$ cat config.mk
export PLATFORM = asap7
export DESIGN_NAME = inst_encoder
export DESIGN_NICKNAME = d
export VERILOG_FILES = /design/src/rtl/enc_pkg.sv /design/src/rtl/enc_fifo.sv /design/src/rtl/inst_encoder.sv
export SDC_FILE = /design/constraint.sdc
export NUM_CORES = 1
export LEC_CHECK = 0
export BUFFER_PORTS_ARGS = -buffer_cell BUFx2_ASAP7_75t_R
export CORE_MARGIN = 1
export CORE_UTILIZATION = 39
export CORNER = WC
export CTS_CLUSTER_SIZE = 40
export DETAILED_ROUTE_END_ITERATION = 8
export GPL_TIMING_DRIVEN = 0
export HOLD_SLACK_MARGIN = 5.0
export PLACE_DENSITY = 0.56
export SLEW_MARGIN = 20
export SYNTH_ARGS = -nofsm -noshare
export SYNTH_HDL_FRONTEND = slang
export SYNTH_SLANG_ARGS = --single-unit
$ cat constraint.sdc
# times in ps, capacitances in fF
create_clock -name clk -period 1270 [get_ports clk]
set_clock_uncertainty 20 [all_clocks]
set_input_delay 127 -clock clk [delete_from_list [all_inputs] [get_ports clk]]
set_output_delay 127 -clock clk [all_outputs]
set_load 1 [all_outputs]
$ cat src/rtl/enc_pkg.sv
// Shared constants and the R-type word layout for the instruction encoder.
package enc_pkg;

   localparam int unsigned DATA_W     = 32;
   localparam int unsigned FIFO_DEPTH = 4;
   localparam int unsigned PTR_W      = 2;
   localparam int unsigned CNT_W      = 3;
   localparam int unsigned REG_W      = 5;
   localparam int unsigned CTRL_W     = 4;
   localparam int unsigned ERR_W      = 8;

   localparam logic [6:0] OPCODE_R    = 7'b0110011;
   localparam logic [6:0] FUNCT7_BASE = 7'b0000000;
   localparam logic [6:0] FUNCT7_ALT  = 7'b0100000;
   localparam logic [6:0] FUNCT7_MEXT = 7'b0000001;

   localparam logic [2:0] F3_SUB = 3'b000;
   localparam logic [2:0] F3_SRA = 3'b101;

   typedef struct packed {
      logic [6:0]       funct7;
      logic [REG_W-1:0] rs2;
      logic [REG_W-1:0] rs1;
      logic [2:0]       funct3;
      logic [REG_W-1:0] rd;
      logic [6:0]       opcode;
   } rtype_t;

endpackage

$ cat src/rtl/enc_fifo.sv
// Four-entry word FIFO with wrapping pointers and registered occupancy flags.
module enc_fifo
   import enc_pkg::*;
(
   input  logic              clk,
   input  logic              rst,
   input  logic              push,
   input  logic [DATA_W-1:0] wdata,
   input  logic              pop,
   output logic [DATA_W-1:0] rdata,
   output logic              valid,
   output logic              ready,
   output logic [CNT_W-1:0]  count
);

   logic [DATA_W-1:0] mem_q [FIFO_DEPTH];
   logic [DATA_W-1:0] mem_d [FIFO_DEPTH];
   logic [PTR_W-1:0]  wr_ptr_q, wr_ptr_d;
   logic [PTR_W-1:0]  rd_ptr_q, rd_ptr_d;
   logic [CNT_W-1:0]  count_q, count_d;
   logic              valid_q, valid_d;
   logic              ready_q, ready_d;
   logic              do_push;
   logic              do_pop;

   // Pointer, storage and occupancy update; a push and pop together keep count.
   always_comb begin
      mem_d    = mem_q;
      wr_ptr_d = wr_ptr_q;
      rd_ptr_d = rd_ptr_q;
      count_d  = count_q;
      do_push  = push && ready_q;
      do_pop   = pop && valid_q;
      if (do_push) begin
         mem_d[wr_ptr_q] = wdata;
         wr_ptr_d        = wr_ptr_q + PTR_W'(1);
      end
      if (do_pop) begin
         rd_ptr_d = rd_ptr_q + PTR_W'(1);
      end
      case ({do_push, do_pop})
         2'b10:   count_d = count_q + CNT_W'(1);
         2'b01:   count_d = count_q - CNT_W'(1);
         default: count_d = count_q;
      endcase
      valid_d = (count_d != CNT_W'(0));
      ready_d = (count_d != CNT_W'(FIFO_DEPTH));
   end

   // State registers; reset empties the buffer and leaves it ready.
   always_ff @(posedge clk) begin
      if (rst) begin
         mem_q    <= '{default: '0};
         wr_ptr_q <= '0;
         rd_ptr_q <= '0;
         count_q  <= '0;
         valid_q  <= 1'b0;
         ready_q  <= 1'b1;
      end else begin
         mem_q    <= mem_d;
         wr_ptr_q <= wr_ptr_d;
         rd_ptr_q <= rd_ptr_d;
         count_q  <= count_d;
         valid_q  <= valid_d;
         ready_q  <= ready_d;
      end
   end

   assign rdata = mem_q[rd_ptr_q];
   assign valid = valid_q;
   assign ready = ready_q;
   assign count = count_q;

endmodule

$ cat src/rtl/inst_encoder.sv
// R-type instruction encoder with legality check, error counter and output FIFO.
// Optional RV32M encoding is enabled by defining INST_ENCODER_MEXT_EN.
module inst_encoder
   import enc_pkg::*;
(
   input  logic              clk,
   input  logic              rst,
   input  logic              in_valid,
   output logic              in_ready,
   input  logic [REG_W-1:0]  in_rd,
   input  logic [REG_W-1:0]  in_rs1,
   input  logic [REG_W-1:0]  in_rs2,
   input  logic [CTRL_W-1:0] in_alu_ctrl,
   input  logic              in_mext,
   output logic              out_valid,
   input  logic              out_ready,
   output logic [DATA_W-1:0] out_inst,
   output logic [CNT_W-1:0]  count,
   output logic              err,
   output logic [ERR_W-1:0]  err_cnt
);

   logic             err_q, err_d;
   logic [ERR_W-1:0] err_cnt_q, err_cnt_d;
   rtype_t           word;
   logic             alt;
   logic             illegal;
   logic             accept;
   logic             push;

   // Encode the request, classify legality and track the error pulse/count.
   always_comb begin
      alt         = in_alu_ctrl[3];
      word.opcode = OPCODE_R;
      word.rd     = in_rd;
      word.funct3 = in_alu_ctrl[2:0];
      word.rs1    = in_rs1;
      word.rs2    = in_rs2;
      word.funct7 = alt ? FUNCT7_ALT : FUNCT7_BASE;
      illegal     = alt && !((word.funct3 == F3_SUB) || (word.funct3 == F3_SRA));
`ifdef INST_ENCODER_MEXT_EN
      if (in_mext) begin
         word.funct7 = FUNCT7_MEXT;
         illegal     = alt;
      end
`else
      if (in_mext) begin
         illegal = 1'b1;
      end
`endif
      accept    = in_valid && in_ready;
      push      = accept && !illegal;
      err_d     = accept && illegal;
      err_cnt_d = err_cnt_q;
      if (err_d && (err_cnt_q != ERR_W'(255))) begin
         err_cnt_d = err_cnt_q + ERR_W'(1);
      end
   end

   // Error pulse and saturating counter registers.
   always_ff @(posedge clk) begin
      if (rst) begin
         err_q     <= 1'b0;
         err_cnt_q <= '0;
      end else begin
         err_q     <= err_d;
         err_cnt_q <= err_cnt_d;
      end
   end

   enc_fifo u_fifo (
      .clk   (clk),
      .rst   (rst),
      .push  (push),
      .wdata (word),
      .pop   (out_ready),
      .rdata (out_inst),
      .valid (out_valid),
      .ready (in_ready),
      .count (count)
   );

   assign err     = err_q;
   assign err_cnt = err_cnt_q;

endmodule

## After elaboration in Yosys (flattened, before gate mapping)

Index checks and enable logic that the tools add are counted.

- Input bits: 24
- ROM bits: 0
- Register bits: 146
- Latch bits: 0
- Word-level logic and storage cells: 48
- Memories: 0
- RAM bits: 0

- Equal/unequal tests: 5
- Shift-type cells: 0
- Bitwise gates (word level): 2
- Reductions and logical operators: 13
- Multipliers: 0
- Muxes and demuxes: 9
- Div/mod/pow operators: 0
- $add $sub $neg: 5
- Order comparisons: 3

Operators with widths:

| cell | count |
|---|---|
| $bwmux 128 | 1 |
| $mux 32 | 3 |
| $bmux 32 s2 | 1 |
| $demux 32 s2 | 1 |
| $add 8x1->8 const B | 1 |
| $logic_and 1x1->1 | 8 |
| $ne 8x8->1 const B | 1 |
| $ge 3x3->1 const B | 2 |
| $mux 6 | 1 |
| $not 2->3 | 2 |
| $pmux 3 s2 | 1 |
| $add 2x1->2 const B | 2 |
| $add 3x1->3 const B | 1 |
| $eq 3x3->1 const B | 1 |
| $logic_not 3->1 | 1 |
| $lt 3x1->1 const B | 1 |
| $ne 3x3->1 const B | 1 |
| $reduce_bool 3->1 | 1 |
| $sub 3x1->3 const B | 1 |
| $eq 2x1->1 const B | 1 |
| $eq 2x2->1 const B | 1 |
| $logic_not 1->1 | 2 |
| $logic_or 1x1->1 | 1 |
| $mux 1 | 1 |

## Depth between registers and ports, before layout

Gate-level depths: netlist of run 1.

- Word-level depth: 11
- Depth in mapped cells: 10

## Cells and area by module

A second synthesis of run 1 with hierarchy kept.

- Cell total of the unflattened synthesis: 923
- Area, all modules: 113.403 um2

By module, submodules not included:

| module | cells each | instances | area each (um2) |
|---|---|---|---|
| enc_fifo | 861 | 1 | 105.778 |
| inst_encoder | 62 | 1 | 7.625 |

## Worst setup path before layout of run 1

OpenSTA, ideal clock, no wires.

- Path kind: input to register
- Start point: input in_alu_ctrl[2]
- End point: register u_fifo.valid_q, in the netlist u_fifo.valid
- Setup time: 10.2 ps
- Stages on the path: 10
- Data required time: 1,239.8 ps
- Path slack: 655.1 ps
- Buffers on the path: 1
- Arrival: 584.7 ps
- Cells stage by stage: XOR2x2 OA21x2 BUFx3 OA21x2 INVx1 FAx1 OR4x1 AO32x1 AND3x1 AO221x1

- Cells in the longest elaborated chain, start to end: 11
- Elaborated cells on any way between the ends: 13

Ends and longest elaborated chain:

| item | RTL line | source |
|---|---|---|
| start: declaration | inst_encoder.sv:13 | `input logic [CTRL_W-1:0] in_alu_ctrl,` |
| $eq 3x3->1 / $logic_not 3->1 (equally long branches) | inst_encoder.sv:40 | `illegal = alt && !((word.funct3 == F3_SUB) \|\| (word.funct3 == F3_SRA));` |
| $logic_or 1x1->1 (*) | inst_encoder.sv:40 |  |
| $logic_not 1->1 (*) | inst_encoder.sv:40 |  |
| $logic_and 1x1->1 (*) | inst_encoder.sv:40 |  |
| $mux 1 (*) | inst_encoder.sv:47 | `if (in_mext) begin` |
| $logic_not 1->1 (*) | inst_encoder.sv:52 | `push = accept && !illegal;` |
| $logic_and 1x1->1 (*) | inst_encoder.sv:52 |  |
| $logic_and 1x1->1 (*) | enc_fifo.sv:32 | `do_push = push && ready_q;` |
| $eq 2x1->1 / $eq 2x2->1 (equally long branches) | enc_fifo.sv:41 | `case ({do_push, do_pop})` |
| $pmux 3 s2 (*) | enc_fifo.sv:41 |  |
| $reduce_bool 3->1 (*) | enc_fifo.sv:46 | `valid_d = (count_d != CNT_W'(0));` |
| end signal: assignment | enc_fifo.sv:64 | `valid_q <= valid_d;` |
| end: declaration | enc_fifo.sv:21 | `logic valid_q, valid_d;` |

Mark *: on every way between the ends. The rest lies on a longest branch, timed or not.
A chain may end at the register's enable or synchronous reset.

## Worst setup path after layout of run 1

- Start point: register u_fifo.rd_ptr_q[0]
- End point: output out_inst[1]

- Cells in the longest elaborated chain, start to end: 4

Ends and longest elaborated chain:

| item | RTL line | source |
|---|---|---|
| start: declaration | enc_fifo.sv:19 | `logic [PTR_W-1:0] rd_ptr_q, rd_ptr_d;` |
| start signal: assignment | enc_fifo.sv:62 | `rd_ptr_q <= rd_ptr_d;` |
| $not 2->3 (implied by the code) | enc_fifo.sv:69 | `assign rdata = mem_q[rd_ptr_q];` |
| $bmux 32 s2 | enc_fifo.sv:69 |  |
| $mux 32 (implied by the code) (2 in a row) | enc_fifo.sv:69 |  |
| end: declaration | inst_encoder.sv:17 | `output logic [DATA_W-1:0] out_inst,` |

No other way between the ends. The select of a mux whose other input is x is not followed.

==> metrics.cfg, run 1 <==
[cts]
ctsResizeCount = 0
cts_root_buf = BUFx4
cts_setup_buffers = 0
cts_tree = done
cts_sinks = 98
cts_buffers = 9
clk_pin_slew_ps = 43
htreeDepth = 3
cts-hold-fix-buffers = 0
clock_latency_ps = 96
cts_buffer_depth = 2

[global_route]
grt_pass1_wl_um = 2600
grt-ovfl-total = 0
grt_max_degree = 16
grt_pass1_vias = 5098
grt_use_total = 0.0833

[min_path]
worstHoldPathType = flip-flop to flip-flop
min_to = u_fifo.mem_q[101]$_SDFFE_PP0P_
worstHoldStart = u_fifo.mem_q[101]$_SDFFE_PP0P_
hold_depth = 1

[worst_setup_path]
r2r-start = u_fifo.ready$_SDFF_PP1_
worstPathMaxFanout = 10
slowest_delay_ps = 79
crit_chain = BUFx2 > BUFx2 > NAND2x1 > OA211x2 > AO21x1 > BUFx2 > BUFx2
arrival_ps = 492
required_ps = 1123
cp_common_cell = BUFx2
crit_type = flip-flop to output pin
r2r_cells = 9
r2r-end = u_fifo.valid$_SDFF_PP0_
startpoint_type = flip-flop
cp_slowest_cell = DFFHQNx1
cp-end-kind = output pin
r2r_slack_ps = 705

[layout]
drive_gt1_frac = 0.462
area_growth_pct = 13.0
diodes = 0
stdcell_area_sq_um = 85.4
final_cells = 816
layout_commonest_cell = BUFx2
fill_cells = 998
final_cell_mix = 151 x BUFx2, 102 x NAND2x1, 102 x OA211x2
fin_nets = 734

[placement]
finalWeightedCongestion = 0.553
dpl_cell_area_sq_um = 83.3
io_buffers = 60
dp.final_hpwl_um = 1170
pre_cts_slack_ps = 580
place_inst = 800

[timing]
setup_violations = 0
worst_pin_slew_ps = 115
timing.slew.headroom = 0.641
finalCriticalPeriod_ps = 639
max_freq_mhz = 1570
finalMaxSlewViolations = 0
hold_violations = 0
rsz0062_at_grt = false
fin_setup_tns_ps = 0
finalCritPeriodShare = 0.503
setup_slack_ps = 631

[floorplan]
io_pins = 70
fp.dieW_um = 15.9
start_util = 0.395
die-height_um = 15.9
coreArea_sq_um = 191
rows = 51
dieArea_sq_um = 253

[power]
power_switching_uw = 45.2
power.total_uw = 163
intPower_uw = 117
leakage_nw = 1290
powerDensity_nw_per_um2 = 1910
comb_power_share = 0.224
power_frac_clock = 0.291
p_seq_frac = 0.485
max-vdd-ir-drop_v = 0.000526
swShare = 0.277

[run_status]
status = finished, final reports clean

[synth]
ys_types = 27
synth-seq-cells = 98
yosysSeqAreaShare = 0.378
synth_area_sq_um = 75.6
syn_area_per_cell_sq_um = 0.120
yosysWarnings = 1
synthCells = 630

[route]
vias = 5463
drc = 0
drt_first_iter_violations = 99
drt-pass1-iter-count = 3
via_per_inst = 6.69
drt-wirelength-per-cell_um = 2.07
wirelength_um = 1690
drtAntennaViolNets = 0

[flow_run]
cap_violations = 0

-- power by group through the flow --
stage	Sequential [mW]	Clock, mW	Combinational (mW)
2_1_floorplan	0.0822	0	0.0273
3_3_place_gp	0.0824	0	0.0364
3_5_place_dp	0.0824	0	0.0366
4_1_cts	0.0793	0.0485	0.0367
5_1_grt	0.0794	0.0504	0.0385
6_report	0.0793	0.0475	0.0365
-- cell type report --
| class | count | area [sq um] | share of cell area |
|---|---|---|---|
| clock buffers | 14 | 1.95 | 0.0229 |
| clock inverters | 2 | 0.146 | 0.00171 |
| tie cells | 9 | 0.394 | 0.00461 |
| multi-input cells | 335 | 33.6 | 0.393 |
| inverters | 64 | 2.80 | 0.0328 |
| well taps | 102 | 2.97 | 0.0348 |
| plain buffers | 132 | 10.6 | 0.124 |
| repair buffers | 60 | 4.37 | 0.0512 |
| flip-flops and latches | 98 | 28.6 | 0.335 |
-- synthesized netlist by cell type --
| cell | n | area share |
|---|---|---|
| NAND2x1 | 102 | 0.12 |
| OA211x2 | 102 | 0.16 |
| DFFHQNx1 | 98 | 0.38 |
| BUFx2 | 90 | 0.087 |
| INVx1 | 64 | 0.037 |
| AO21x1 | 44 | 0.051 |
| BUFx3 | 36 | 0.042 |
| NOR2x1 | 26 | 0.030 |
| OR4x1 | 10 | 0.014 |
| AND3x1 | 8 | 0.0093 |
| OA21x2 | 8 | 0.011 |
| AND2x2 | 6 | 0.0069 |
| BUFx6f | 6 | 0.012 |
| OR3x1 | 5 | 0.0058 |
| AOI21x1 | 4 | 0.0062 |
| OAI21x1 | 4 | 0.0062 |
| XNOR2x2 | 3 | 0.0064 |
| AND4x1 | 2 | 0.0027 |
| AO32x1 | 2 | 0.0031 |
| AOI211x1 | 2 | 0.0046 |
| OR2x2 | 2 | 0.0023 |
| AND5x1 | 1 | 0.0015 |
| AO221x1 | 1 | 0.0019 |
| FAx1 | 1 | 0.0027 |
| OR5x1 | 1 | 0.0015 |
| TIELOx1 | 1 | 0.00058 |
| XOR2x2 | 1 | 0.0021 |
-- registers in the layout (all words and copies together), names as in the netlist --
| register | count |
|---|---|
| u_fifo.ready | 1 |
| u_fifo.valid | 1 |
| u_fifo.rd_ptr_q | 2 |
| u_fifo.wr_ptr_q | 2 |
| u_fifo.count | 3 |
| err_cnt | 8 |
| u_fifo.mem_q | 80 |
| err | 1 |
-- metal layers --
layer,wire length (um),up-vias,global-route usage
M1,-,2163,-
M2,721,3013,0.194
M3,798,250,0.167
M4,133,37,0.0271
M5,40,0,0.0169
M6,0,0,0
M7,0,-,0
-- critical path: cells and delay by family (launching register included) --
family,cells,cell delay (ps)
buffers and inverters,4,192
AOI/OAI and AO/OA,2,101
DFF,1,79
and+or+nand+nor,1,20
-- worst max path at each step --
stage                               startpoint  slack [ps]                      end
2_1_floorplan                   in_alu_ctrl[2]         655  u_fifo.valid$_SDFF_PP0_
3_3_place_gp                    in_alu_ctrl[2]         582  u_fifo.valid$_SDFF_PP0_
3_5_place_dp                    in_alu_ctrl[2]         580  u_fifo.valid$_SDFF_PP0_
4_1_cts        u_fifo.rd_ptr_q[0]$_SDFFE_PP0P_         623              out_inst[1]
5_1_grt        u_fifo.rd_ptr_q[0]$_SDFFE_PP0P_         609              out_inst[5]
6_report       u_fifo.rd_ptr_q[0]$_SDFFE_PP0P_         631              out_inst[1]
-- metrics by stage --
| stage | util | hold WS, ps |
|---|---|---|
| 2_1_floorplan | - | 56.7 |
| 3_3_place_gp | 0.436 | 59.7 |
| 3_5_place_dp | 0.436 | 60.1 |
| 4_1_cts | 0.447 | 60.1 |
| 5_1_grt | 0.447 | 62.3 |
| 6_report | 0.447 | 59.3 |
-- cells by family (layout without fill, tap and decap cells) --
kind of cell    count (synthesis)  in the layout  share of synthesized area
compound gates                167            167                      0.241
buf+inv                       196            272                      0.177
fa+ha+maj                       1              1                    0.00270
simple gates                  163            163                      0.192
flops                          98             98                      0.378
xor+xnor                        4              4                    0.00849
other cells                     1              9                   0.000579
Note: power is estimated with default switching activity, not from simulation.
==> inputs of run 2 (changes only) <==
- PLACE_DENSITY: 0.56 -> 0.58
- clock period: 1270 -> 520 ps (I/O delays scaled with it)
==> run 2 against run 1 <==
Critical path type is now flip-flop to flip-flop. Clock power is 110% higher. Sequential power is 140% higher. Total power is 140% higher. Cell area is 2.4% higher. Die area stayed put. Global-route usage is 0.070 points higher. Non-clock buffer count is 22 higher. Wire length is 1.2% higher. Clock-buffer cell count is 1 lower. Sequential cell count stayed put. First-iteration DRC count is 14% higher.
==> metrics.cfg, run 2 (synthesis results as in run 1) <==
[min_path]
worstHoldPathType = primary input to flip-flop

[cts]
clock_latency_ps = 97
cts_root_buf = BUFx4
cts_buffer_depth = 2
cts_tree = done
cts_buffers = 9
cts_sinks = 98
clk_pin_slew_ps = 46
htreeDepth = 3

[run_status]
status = finished, final reports clean

[route]
vias = 5529
wirelength_m2_um = 715
drt-wirelength-per-cell_um = 2.05
drc = 0
wl_m4_um = 134
drt_first_iter_violations = 113
wl_m3_um = 825
wirelength_um = 1710
via_per_inst = 6.60
top_layer_used = M5
drt-pass1-iter-count = 4
drtAntennaViolNets = 0

[power]
power.total_uw = 395
powerDensity_nw_per_um2 = 4510
max-vdd-ir-drop_v = 0.00151
leakage_nw = 1340

[worst_setup_path]
slowest_delay_ps = 93
worstPathMaxFanout = 4
cp_slowest_cell = DFFHQNx1
crit_chain = INVx2 > AND2x4 > OA21x2 > INVx2 > FAx1 > BUFx3 > OR4x1 > AO32x1 > AND3x1 > AO221x1
worst-path-buf-inv = 3
crit_type = flip-flop to flip-flop
cp_common_cell = INVx2
crit_family = compound AO/OA/AOI/OAI gates
startpoint_type = flip-flop
required_ps = 600
arrival_ps = 587
cp-end-kind = flip-flop

[layout]
stdcell_area_sq_um = 87.4
layout_commonest_cell = BUFx2
final_cells = 838
fill_cells = 1011
area_growth_pct = 15.7
largest_reg_flops = 80
final_cell_mix = 161 x BUFx2, 102 x NAND2x1, 102 x OA211x2
largest_register = u_fifo.mem_q
diodes = 0
fin_nets = 756
drive_gt1_frac = 0.484

[timing]
finalMaxSlewViolations = 0
fin_setup_tns_ps = 0
hold_violations = 0
finalCriticalPeriod_ps = 507
max_freq_mhz = 1970
worst_pin_slew_ps = 109
timing.slew.headroom = 0.660
setup_slack_ps = 12.6
rsz0062_at_grt = true
finalCritPeriodShare = 0.976
setup_violations = 0

[global_route]
grt_pass1_vias = 5171
grt_pass1_wl_um = 2610
grt_max_degree = 16
grt-ovfl-total = 0
grt_use_total = 0.0840

[placement]
dpl_cell_area_sq_um = 83.3
place_inst = 800
dp.final_hpwl_um = 1160
io_buffers = 60
pre_cts_slack_ps = -81.3
finalWeightedCongestion = 0.551

[flow_run]
cap_violations = 0

[floorplan]
rows = 51
fp.dieW_um = 15.9
die-height_um = 15.9
io_pins = 70
dieArea_sq_um = 253
coreArea_sq_um = 191
start_util = 0.395

## run 2: cell count changes in the layout (fill, tap and decap cells not counted), moves of 2 or more
cell,before,now
BUFx3,36,42
BUFx2,151,161
INVx1,64,62
INVx2,0,2
BUFx12f,0,2
BUFx6f,6,10
## run 2: what timing repair did
action | CTS | global route
cloned | 0 | 1
pin swaps | 1 | 4
gates resized for setup | 15 | 8
setup buffers | 6 | 9
endpoints found under the setup margin | 24 | 5
hold buffers | 3 | 4
endpoints found under the hold margin | 8 | 6
## run 2: area by class of cell
| cell class | instances | area (sq um) | area share |
|---|---|---|---|
| Multi-Input combinational cell | 335 | 33.7 | 0.385 |
| Sequential cell | 98 | 28.6 | 0.327 |
| Buffer | 131 | 11.2 | 0.128 |
| Timing Repair Buffer | 83 | 6.17 | 0.0705 |
| Tap cell | 102 | 2.97 | 0.0340 |
| Inverter | 64 | 2.83 | 0.0324 |
| Clock buffer | 13 | 1.43 | 0.0163 |
| Tie cell | 9 | 0.394 | 0.00450 |
| Clock inverter | 3 | 0.248 | 0.00284 |
## run 2: worst register-to-register path: stages (launching register included)
cell      delay (ps)
DFFHQNx1          93
INVx2             21
AND2x4            32
OA21x2            38
INVx2             18
FAx1              76
BUFx3             42
OR4x1             52
AO32x1            47
AND3x1            29
AO221x1           44
## run 2: power breakdown
part / switching, mW / leakage (nW) / internal [mW]
clock network: 0.0594 / 27.7 / 0.0400
logic: 0.0491 / 1060 / 0.0517
registers: 0.00639 / 252 / 0.187
total: 0.115 / 1340 / 0.278
## run 2: stage by stage
| stage | util | hold slack, ps |
|---|---|---|
| 4_1_cts | 0.450 | 5.49 |
| 3_5_place_dp | 0.436 | 61.0 |
| 2_1_floorplan | - | 53.4 |
| 3_3_place_gp | 0.436 | 59.7 |
| 5_1_grt | 0.457 | 5.28 |
| 6_report | 0.457 | 10.3 |
## run 2: routing by layer
| metal | up-vias | GRT usage |
|---|---|---|
| M6 | 0 | 0 |
| M2 | 3011 | 0.196 |
| M4 | 42 | 0.0243 |
| M1 | 2207 | - |
| M3 | 269 | 0.169 |
| M7 | - | 0 |
| M5 | 0 | 0.0182 |
## run 2: final timing paths
path	from	end	slack, ps	cells past startpoint
worst min register to register	u_fifo.mem_q[101]$_SDFFE_PP0P_	u_fifo.mem_q[101]$_SDFFE_PP0P_	59	1
worst max-delay path	u_fifo.valid$_SDFF_PP0_	u_fifo.valid$_SDFF_PP0_	13	10
worst max register to register	u_fifo.valid$_SDFF_PP0_	u_fifo.valid$_SDFF_PP0_	13	10
worst min-delay path	in_rs2[3]	u_fifo.mem_q[119]$_SDFFE_PP0P_	10	3
==> inputs of run 3 (changes only) <==
- CORE_UTILIZATION: 39 -> 40
- PLACE_DENSITY: 0.58 -> 0.59
==> run 3 against run 2 <==
Final cell count rose by 1.2%. Utilization increased by 2.5 points. Sequential share of layout area decreased by 0.72 points. Largest power group unchanged.
==> metrics.cfg, run 3 (synthesis results as in run 1) <==
[run_status]
status = finished, final reports clean

[placement]
dpl_cell_area_sq_um = 83.3
place_inst = 798
io_buffers = 60
finalWeightedCongestion = 0.541
dp.final_hpwl_um = 1170

[layout]
stdcell_area_sq_um = 89.4
fin_nets = 768
largest_register = u_fifo.mem_q
layout_commonest_cell = BUFx2
final_cells = 848
largest_reg_flops = 80
area_growth_pct = 18.3
drive_gt1_frac = 0.493
finalCoreUtilization = 0.483
final_cell_mix = 167 x BUFx2, 102 x OA211x2, 101 x NAND2x1
diodes = 0

[min_path]
worstHoldPathType = primary input to flip-flop

[worst_setup_path]
required_ps = 594
cp-end-kind = flip-flop
crit_type = primary input to flip-flop
startpoint_type = primary input
arrival_ps = 586
worstPathMaxFanout = 10

[global_route]
grt_pass1_vias = 5138
grt-ovfl-total = 0
grt_pass1_wl_um = 2630
grt_use_total = 0.0855
grt_max_degree = 17

[cts]
cts_sinks = 98
cts_buffer_depth = 2
clock_latency_ps = 99
cts_tree = done
cts_root_buf = BUFx4
clk_pin_slew_ps = 44
cts_buffers = 9
htreeDepth = 3

[power]
leakage_nw = 1380
max-vdd-ir-drop_v = 0.00165
powerDensity_nw_per_um2 = 4790
power.total_uw = 429

[route]
drt-pass1-iter-count = 4
drt-wirelength-per-cell_um = 2.04
vias = 5593
wirelength_um = 1730
via_per_inst = 6.60
drtAntennaViolNets = 0
drc = 0
drt_first_iter_violations = 83

[timing]
hold_violations = 0
finalMaxSlewViolations = 0
fin_setup_tns_ps = 0
finalCriticalPeriod_ps = 512
rsz0062_at_grt = true
finalCritPeriodShare = 0.984
setup_violations = 0
max_freq_mhz = 1950
worst_pin_slew_ps = 103
timing.slew.headroom = 0.679

[floorplan]
io_pins = 70
rows = 50
fp.dieW_um = 15.7
start_util = 0.408
coreArea_sq_um = 185
dieArea_sq_um = 248
die-height_um = 15.7

[flow_run]
cap_violations = 0

run 3: where the power goes:
part           leakage, nW  internal [mW]  switching (mW)
clock                 47.0         0.0695          0.0612
sequential             252          0.187         0.00664
combinational         1080         0.0540          0.0492
total                 1380          0.310           0.117
run 3: stage by stage:
| stage | worst slack (ps) | hold slack [ps] |
|---|---|---|
| final | 8.07 | 14.4 |
| after detailed placement | -83.7 | 60.5 |
| after floorplan | -4.92 | 53.4 |
| after CTS | 1.64 | 6.11 |
| after global placement | -72.4 | 59.7 |
| after global routing | -3.36 | 6.28 |
run 3: worst paths after layout:
path	slack, ps	depth (start not counted)	start	endpoint
hold / removal	14	3	in_alu_ctrl[2]	u_fifo.mem_q[78]$_SDFFE_PP0P_
hold reg to reg	60	1	u_fifo.mem_q[5]$_SDFFE_PP0P_	u_fifo.mem_q[5]$_SDFFE_PP0P_
setup / recovery	8	12	in_alu_ctrl[0]	u_fifo.valid$_SDFF_PP0_
setup reg to reg	12	9	u_fifo.valid$_SDFF_PP0_	u_fifo.valid$_SDFF_PP0_
run 3: layer usage:
metal / wire [um] / global-route usage / vias up
M5: 34 / 0.0184 / 0
M2: 733 / 0.196 / 3062
M7: 0 / 0 / -
M1: - / - / 2231
M4: 107 / 0.0260 / 37
M6: 0 / 0 / 0
M3: 855 / 0.174 / 263
run 3: final cells by class:
| class | instances | area [sq um] |
|---|---|---|
| inverters | 64 | 2.83 |
| flip-flops and latches | 98 | 28.6 |
| fillers | 997 | 95.8 |
| clock inverters | 3 | 0.248 |
| tie cells | 9 | 0.394 |
| multi-input cells | 335 | 33.7 |
| plain buffers | 130 | 11.3 |
| repair buffers | 96 | 7.28 |
| well taps | 100 | 2.92 |
| clock buffers | 13 | 2.20 |
run 3: repair_timing:
item,CTS,global route
setup buffers,4,11
pin swaps,1,4
hold endpoints to repair,8,51
gates cloned,0,1
endpoints found under the setup margin,24,13
hold buffers,4,16
resized for setup,15,19
run 3: worst max-delay path: stages:
cell and delay, ps:
BUFx2 24, BUFx2 33, XOR2x2 47, OA21x2 49
BUFx6f 37, OA21x2 44, INVx2 20, FAx1 92
BUFx3 48, OR5x1 65, AND3x1 31, AO221x1 44
